File: config.mk
export PLATFORM = ihp-sg13g2
export DESIGN_NAME = sram_1rw_arbiter
export DESIGN_NICKNAME = d
export VERILOG_FILES = /design/src/rtl/sram_1rw_arbiter.sv
export SDC_FILE = /design/constraint.sdc
export NUM_CORES = 1
export LEC_CHECK = 0
export BUFFER_PORTS_ARGS = -buffer_cell sg13g2_buf_2
export CORE_AREA = 25 25 129 132
export CTS_CLUSTER_DIAMETER = 80
export DETAILED_ROUTE_END_ITERATION = 10
export DIE_AREA = 0 0 154 157
export HOLD_SLACK_MARGIN = 0.05
export PLACE_DENSITY = 0.8
export SLEW_MARGIN = 10
export SYNTH_ARGS = -nofsm -noshare
export SYNTH_HDL_FRONTEND = slang
export SYNTH_SLANG_ARGS = --single-unit
File: constraint.sdc
create_clock -name clk -period 1.2 [get_ports clk]
set_input_delay 0.12 -clock clk [delete_from_list [all_inputs] [get_ports clk]]
set_output_delay 0.12 -clock clk [all_outputs]
set_load 0.01 [all_outputs]
File: src/rtl/sram_1rw_arbiter.sv
// rtl/sram_1rw_arbiter.sv - round-robin two-requester controller for a 1RW SRAM macro with clear-on-reset
// Optional feature macro SRAM_ARB_RSP_REG_EN: registers the read response (latency 2 instead of 1).
module sram_1rw_arbiter #(
  parameter int ADDR_W = 7,
  parameter int DATA_W = 46
) (
  input  logic              clk,
  input  logic              reset,
  output logic              init_done,
  input  logic              a_req_valid,
  output logic              a_req_ready,
  input  logic              a_req_we,
  input  logic [ADDR_W-1:0] a_req_addr,
  input  logic [DATA_W-1:0] a_req_wdata,
  output logic              a_rsp_valid,
  output logic [DATA_W-1:0] a_rsp_rdata,
  input  logic              b_req_valid,
  output logic              b_req_ready,
  input  logic              b_req_we,
  input  logic [ADDR_W-1:0] b_req_addr,
  input  logic [DATA_W-1:0] b_req_wdata,
  output logic              b_rsp_valid,
  output logic [DATA_W-1:0] b_rsp_rdata,
  output logic [ADDR_W-1:0] sram_a,
  output logic              sram_csb,
  output logic              sram_web,
  output logic              sram_oeb,
  output logic [DATA_W-1:0] sram_i,
  input  logic [DATA_W-1:0] sram_o
);

  typedef enum logic {ST_INIT, ST_RUN} state_t;

  state_t            state_q, state_d;
  logic [ADDR_W-1:0] init_ptr_q, init_ptr_d;
  logic              last_b_q, last_b_d;
  logic              pend_valid_q, pend_valid_d;
  logic              pend_owner_q, pend_owner_d;
  logic              run;
  logic              grant_a, grant_b;

  // last_b_q set means B was granted most recently, so A wins a tie
  always_comb begin
    run     = (state_q == ST_RUN) && !reset;
    grant_a = run && a_req_valid && (!b_req_valid || last_b_q);
    grant_b = run && b_req_valid && !grant_a;
  end

  always_comb begin
    state_d    = state_q;
    init_ptr_d = init_ptr_q;
    last_b_d   = last_b_q;
    if (state_q == ST_INIT) begin
      init_ptr_d = init_ptr_q + ADDR_W'(1);
      if (init_ptr_q == {ADDR_W{1'b1}}) begin
        state_d = ST_RUN;
      end
    end
    if (grant_a) begin
      last_b_d = 1'b0;
    end else if (grant_b) begin
      last_b_d = 1'b1;
    end
    pend_valid_d = (grant_a && !a_req_we) || (grant_b && !b_req_we);
    pend_owner_d = grant_b;
  end

  always_comb begin
    sram_csb = 1'b1;
    sram_web = 1'b1;
    sram_a   = '0;
    sram_i   = '0;
    if (!reset) begin
      if (state_q == ST_INIT) begin
        sram_csb = 1'b0;
        sram_web = 1'b0;
        sram_a   = init_ptr_q;
      end else if (grant_a) begin
        sram_csb = 1'b0;
        sram_web = ~a_req_we;
        sram_a   = a_req_addr;
        sram_i   = a_req_wdata;
      end else if (grant_b) begin
        sram_csb = 1'b0;
        sram_web = ~b_req_we;
        sram_a   = b_req_addr;
        sram_i   = b_req_wdata;
      end
    end
    sram_oeb    = !(pend_valid_q && !reset);
    init_done   = run;
    a_req_ready = grant_a;
    b_req_ready = grant_b;
  end

`ifdef SRAM_ARB_RSP_REG_EN
  logic              rsp_valid_q, rsp_valid_d;
  logic              rsp_owner_q, rsp_owner_d;
  logic [DATA_W-1:0] rsp_data_q, rsp_data_d;

  // The macro output is only driven while OEB is low, so capture solely in that cycle
  always_comb begin
    rsp_valid_d = pend_valid_q;
    rsp_owner_d = pend_owner_q;
    rsp_data_d  = pend_valid_q ? sram_o : '0;
    a_rsp_valid = rsp_valid_q && !rsp_owner_q && !reset;
    b_rsp_valid = rsp_valid_q && rsp_owner_q && !reset;
    a_rsp_rdata = a_rsp_valid ? rsp_data_q : '0;
    b_rsp_rdata = b_rsp_valid ? rsp_data_q : '0;
  end
`else
  always_comb begin
    a_rsp_valid = pend_valid_q && !pend_owner_q && !reset;
    b_rsp_valid = pend_valid_q && pend_owner_q && !reset;
    a_rsp_rdata = a_rsp_valid ? sram_o : '0;
    b_rsp_rdata = b_rsp_valid ? sram_o : '0;
  end
`endif

  always_ff @(posedge clk) begin
    if (reset) begin
      state_q      <= ST_INIT;
      init_ptr_q   <= '0;
      last_b_q     <= 1'b1;
      pend_valid_q <= 1'b0;
      pend_owner_q <= 1'b0;
`ifdef SRAM_ARB_RSP_REG_EN
      rsp_valid_q  <= 1'b0;
      rsp_owner_q  <= 1'b0;
      rsp_data_q   <= '0;
`endif
    end else begin
      state_q      <= state_d;
      init_ptr_q   <= init_ptr_d;
      last_b_q     <= last_b_d;
      pend_valid_q <= pend_valid_d;
      pend_owner_q <= pend_owner_d;
`ifdef SRAM_ARB_RSP_REG_EN
      rsp_valid_q  <= rsp_valid_d;
      rsp_owner_q  <= rsp_owner_d;
      rsp_data_q   <= rsp_data_d;
`endif
    end
  end

endmodule

==> results of run 1 <==
-- what timing repair did --
item | in CTS | in global routing
resized for setup | 20 | 25
pin swaps | 4 | 17
setup buffers | 2 | 10
setup endpoints to repair | 40 | 106
-- worst register-to-register path, delay by kind of cell, from the launching register on --
kind | cells | stage delay [ps]
flip-flops | 1 | 180
buffers and inverters | 1 | 100
AND/OR/NAND/NOR | 2 | 350
multiplexers | 1 | 190
-- cell type report --
class | instances | area [µm²] | area share
timing repair buffer | 385 | 3690 | 0.516
sequential | 11 | 539 | 0.0753
clock inverter | 1 | 5.44 | 0.000761
tie | 11 | 79.8 | 0.0112
clock buffer | 3 | 43.5 | 0.00609
inverter | 53 | 288 | 0.0403
multi-input combinational | 260 | 2510 | 0.350
-- power by group through the flow --
stage	Sequential (µW)	Combinational [µW]	Clock, µW
2_1_floorplan	511	63.7	0
3_3_place_gp	512	258	0
3_5_place_dp	513	266	0
4_1_cts	506	267	182
5_1_grt	507	298	196
6_report	507	274	177
-- cells by family (layout without fill, tap and decap cells) --
logic type / count (synthesis) / after routing / synth area share
XOR/XNOR: 2 / 2 / 0.00770
AND/OR/NAND/NOR: 202 / 202 / 0.514
buffers and inverters: 91 / 442 / 0.191
multiplexers: 3 / 3 / 0.0144
other: 1 / 11 / 0.00192
AO/OA/AOI/OAI: 53 / 53 / 0.128
flip-flops: 11 / 11 / 0.143
-- final timing paths --
| kind | endpoint | slack (ps) | depth (start not counted) |
|---|---|---|---|
| worst max-delay path | sram_i[39] | -50 | 7 |
| worst min-delay path | pend_valid_q | 120 | 2 |
| worst max register to register | init_ptr_q[6] | 270 | 4 |
| worst min register to register | init_ptr_q[3] | 350 | 2 |
-- flip-flops by register name (all words and copies together), names as in the netlist --
signal	cells
pend_valid_q	1
pend_owner_q	1
last_b_q	1
state_q	1
init_ptr_q	7
-- layer usage --
metal / track usage / vias to the layer above / part of all wire
Metal1: - / 1921 / -
Metal2: 0.223 / 1678 / 0.40
Metal3: 0.215 / 151 / 0.56
Metal4: 0.00250 / 2 / 0.039
Metal5: 0 / - / 0.00065
-- per-stage QoR --
stage,setup TNS [ps],setup WS (ps)
after floorplan,0,270
after global placement,0,96.0
after detailed placement,0,45.6
after CTS,-301,-25.9
after global routing,-3450,-114
final,-563,-46.9
-- Yosys cell counts --
| library cell | instances |
|---|---|
| nand3_1 | 9 |
| nor2b_2 | 1 |
| nor3_1 | 4 |
| and3_1 | 1 |
| dfrbpq_1 | 11 |
| or4_1 | 1 |
| xor2_1 | 1 |
| buf_1 | 19 |
| nor2b_1 | 3 |
| a21oi_1 | 4 |
| nand3b_1 | 1 |
| nand2b_1 | 3 |
| and2_1 | 93 |
| tiehi | 1 |
| buf_4 | 9 |
| buf_2 | 5 |
| nor2_1 | 9 |
| nor2_2 | 2 |
| buf_8 | 5 |
| xnor2_1 | 1 |
| nand4_1 | 62 |
| o21ai_1 | 48 |
| nor4_1 | 1 |
| mux2_1 | 3 |
| or2_1 | 1 |
| nand2b_2 | 1 |
| inv_1 | 53 |
| nand2_1 | 10 |
| a21o_1 | 1 |
==> impl_metrics.toml, run 1 <==
[place]
dp.cells = 708
port_buffers = 310
gp_congestion = 0.699
place_area_um2 = 6750
hpwl_um = 19000

[clocking]
cts_tree = "built"
clock_latency_ps = 170
numCtsBuffers = 3
cts.sinks = 11
clock-root-buffer = "buf_4"
clk_pin_slew_ps = 40
cts_max_path_buffers = 2
cts.htree.levels = 1
hold_buffers = 0

[power]
internal_power_uw = 750
power.total_uw = 958
p_sw_frac = 0.216
pwr-share-seq = 0.529
irDropWorstVdd_mv = 4.30
p_sw_uw = 207
p_clk_frac = 0.185
combPwrFrac = 0.286
power.density_nw_per_um2 = 134
p_leak_uw = 0.271

[yosys]
syn_area_um2 = 3770
synth_top_area_cell = "and2_1"
synth.avg_cell_area_um2 = 10.4
synthCells = 363
synth-seq-cells = 11
yosys-top-cells-area = "and2_1 22%, nand4_1 18%, dfrbpq_1 14%"
synth_cell_type_count = 29
synth_top_area_share = 0.224
seq_area_frac_synth = 0.143
yosysWarnings = 1

[routing]
wl_metal3_um = 12100
drtIter0Drc = 267
wl_metal4_um = 837
dr.pass1.iters = 4
routedWlPerCell_um = 29.7
vias = 3752
ant_nets = 0
wirelength_um = 21500
drcViolationCount = 0
viasPerCell = 5.18
wl_metal2_um = 8520

[layout]
finalNonFillerCells = 724
fill_cells = 549
drive_gt1_frac = 0.489
design_area_um2 = 7160
nets = 883
fin_util = 0.679
diodes = 0
syn_to_final_growth_pct = 89.7
final_cell_mix = "330 x buf_2, 93 x and2_1, 62 x nand4_1"
final_common_cell = "buf_2"

[floorplan]
floorplan.core_area_um2 = 10500
fp.dieW_um = 154
die_h_um = 157
ios = 311
fp-row-count = 27
die-area_um2 = 24200
tap_cells = 0
start_util = 0.358

[critical_path]
cp-startpoint = "state_q"
cp.arrival_ps = 1130
worstPathRequired_ps = 1080
path_class = "flop to primary output"
critPathCaptureType = "primary output"
cp_slowest_stage_delay_ps = 180
crit-reg2reg-launch = "state_q"
cp_top_family = "buffers and inverters"
cpMaxStageDelayCell = "dfrbpq_1"
path_buf_inv = 4
crit_top_cell = "buf_16"
crit_fanout = 8
critPathLaunchType = "flop"
cp_cell_sequence = "nor2b_2, nand3_1, buf_4, buf_16, buf_16, o21ai_1, buf_2"

[status]
violations = "negative setup slack"
status = "finished, violations left"

[sta]
timing.final.crit_share = 1.04
timing.fmax_ghz = 0.802
tightestPinTransition_ps = 249
fin_skew_ps = 0.931
drv_fanout = 0
hold_viol_final = 0
relSlewSlack = 0.901
worst_hold_slack_ps = 125
fin_crit_ps = 1250
finalWorstSetupSlack_ps = -46.9
final-max-slew-violation-count = 0
setup_violations = 26
rsz0062_at_grt = "yes"

[global_routing]
grt_antenna_before_repair = 0
grt-ovfl-total = 0
grt_max_degree = 9
grt_pass1_wl_um = 28500
track_usage = 0.110
first_global_vias = 3588

[flow_run]
cap_violations = 0

[hold_path]
min-delay-start = "b_req_we"
hold_path_class = "input pin to flop"
Power figures use the tool's default switching activity.
==> run 2: changes to the inputs <==
--- a/config.mk
+++ b/config.mk
@@ -11,7 +11,7 @@
 export DETAILED_ROUTE_END_ITERATION = 10
 export DIE_AREA = 0 0 154 157
 export HOLD_SLACK_MARGIN = 0.05
-export PLACE_DENSITY = 0.8
+export PLACE_DENSITY_LB_ADDON = 0.15
 export SLEW_MARGIN = 10
 export SYNTH_ARGS = -nofsm -noshare
 export SYNTH_HDL_FRONTEND = slang
==> run 2 against run 1 <==
  * Flip-flop and latch count unchanged
  * Register-to-register slack worse by 100 ps
  * Sequential share of layout area down 0.085 points
  * Sequential power about the same
  * Clock-buffer cell count unchanged
  * Utilization up 0.78 points
  * Via count up 0.83%
  * Critical path depth down 1
  * The run still ends with negative setup slack unresolved
  * Die area unchanged
==> impl_metrics.toml, run 2 (same netlist as run 1, synthesis figures left out) <==
[status]
status = "finished, violations left"
violations = "negative setup slack"

[clocking]
cts.sinks = 11
cts.htree.levels = 1
cts_max_path_buffers = 2
clock-root-buffer = "buf_4"
clock_latency_ps = 180
cts_tree = "built"
numCtsBuffers = 3
clk_pin_slew_ps = 40

[critical_path]
worstPathRequired_ps = 1080
path_class = "flop to primary output"
cp.arrival_ps = 1100
critPathLaunchType = "flop"
crit_fanout = 7
crit_top_cell = "buf_2"
cp_cell_sequence = "nor2b_2, nand3_1, buf_8, buf_2, o21ai_1, buf_2"
cpMaxStageDelayCell = "dfrbpq_1"
cp_slowest_stage_delay_ps = 190
critPathCaptureType = "primary output"
r2r_cells = 5

[layout]
syn_to_final_growth_pct = 91.9
finalNonFillerCells = 725
top_register = "init_ptr_q"
fill_cells = 626
diodes = 0
design_area_um2 = 7240
largest_reg_flops = 7
fin_util = 0.687
drive_gt1_frac = 0.495
final_cell_mix = "326 x buf_2, 93 x and2_1, 62 x nand4_1"
nets = 884
final_common_cell = "buf_2"

[global_routing]
track_usage = 0.112
grt-ovfl-total = 0
grt_antenna_before_repair = 0
grt_max_degree = 9
grt_pass1_wl_um = 29000
first_global_vias = 3595

[floorplan]
die_h_um = 157
ios = 311
start_util = 0.358
die-area_um2 = 24200
fp-row-count = 27
floorplan.core_area_um2 = 10500
fp.dieW_um = 154
tap_cells = 0

[sta]
rsz0062_at_grt = "yes"
final-max-slew-violation-count = 0
drv_fanout = 0
setup_violations = 4
relSlewSlack = 0.930
timing.final.crit_share = 1.01
finalWorstSetupSlack_ps = -16.2
timing.fmax_ghz = 0.822
fin_crit_ps = 1220
fin_skew_ps = 2.21
worst_hold_slack_ps = 94.1
tightestPinTransition_ps = 174
hold_viol_final = 0

[routing]
routedWlPerCell_um = 29.9
dr.pass1.iters = 4
wl_metal4_um = 394
viasPerCell = 5.22
top_layer_used = "Metal5"
wl_metal2_um = 11200
wirelength_um = 21700
ant_nets = 0
vias = 3783
drcViolationCount = 0
drtIter0Drc = 235
wl_metal3_um = 10100

[flow_run]
cap_violations = 0

[place]
gp_congestion = 0.680
port_buffers = 310
dp_slack_ps = 117
place_area_um2 = 6770
hpwl_um = 19400
dp.cells = 709

[hold_path]
hold_depth = 2
hold_path_class = "input pin to flop"

[power]
p_leak_uw = 0.255
power.density_nw_per_um2 = 132
irDropWorstVdd_mv = 2.53
run 2: changes by cell type in the layout (fill, tap and decap cells not counted):
cell and delta:
buf_16 -2, nor2_1 -1, nor2_2 +1, buf_8 +9
buf_1 -3, buf_2 -4, buf_4 +1
run 2: cell type report:
cell class	instances	area, µm²	area share
multi-input combinational	260	2510	0.347
clock buffer	3	43.5	0.00602
timing repair buffer	386	3770	0.521
sequential	11	539	0.0745
clock inverter	1	5.44	0.000752
tie	11	79.8	0.0110
inverter	53	288	0.0399
run 2: metal layers:
metal / vias up / track usage
Metal3: 101 / 0.186
Metal1: 1926 / -
Metal2: 1752 / 0.274
Metal4: 4 / 0
Metal5: - / 0
run 2: path summary, 6_finish.rpt:
check | startpoint | to | slack, ps
max | state_q | sram_i[21] | -20
min | b_req_we | pend_valid_q | 90
max reg2reg | state_q | init_ptr_q[6] | 170
min reg2reg | init_ptr_q[3] | init_ptr_q[3] | 330
run 2: where the power goes:
part	switching [µW]	total [µW]	internal [µW]
registers	6.25	506	500
clock network	86.0	181	94.5
logic	113	269	156
run 2: critical path, delay by kind of cell (launching register included):
family | cells | cell delay, ps
and+or+nand+nor | 2 | 290
DFF | 1 | 190
AOI/OAI and AO/OA | 1 | 100
buffers and inverters | 3 | 350
run 2: per-stage QoR:
stage / TNS [ps] / total power (µW)
3_5_place_dp: 0 / 777
2_1_floorplan: 0 / 575
5_1_grt: -3450 / 1010
4_1_cts: -60.4 / 958
3_3_place_gp: 0 / 769
6_report: -33.1 / 956
run 2: repair_timing:
item / CTS / global route
hold buffers: 0 / 0
pin swaps: 17 / 14
setup endpoints to repair: 41 / 87
resized for setup: 28 / 28
setup buffers: 6 / 7
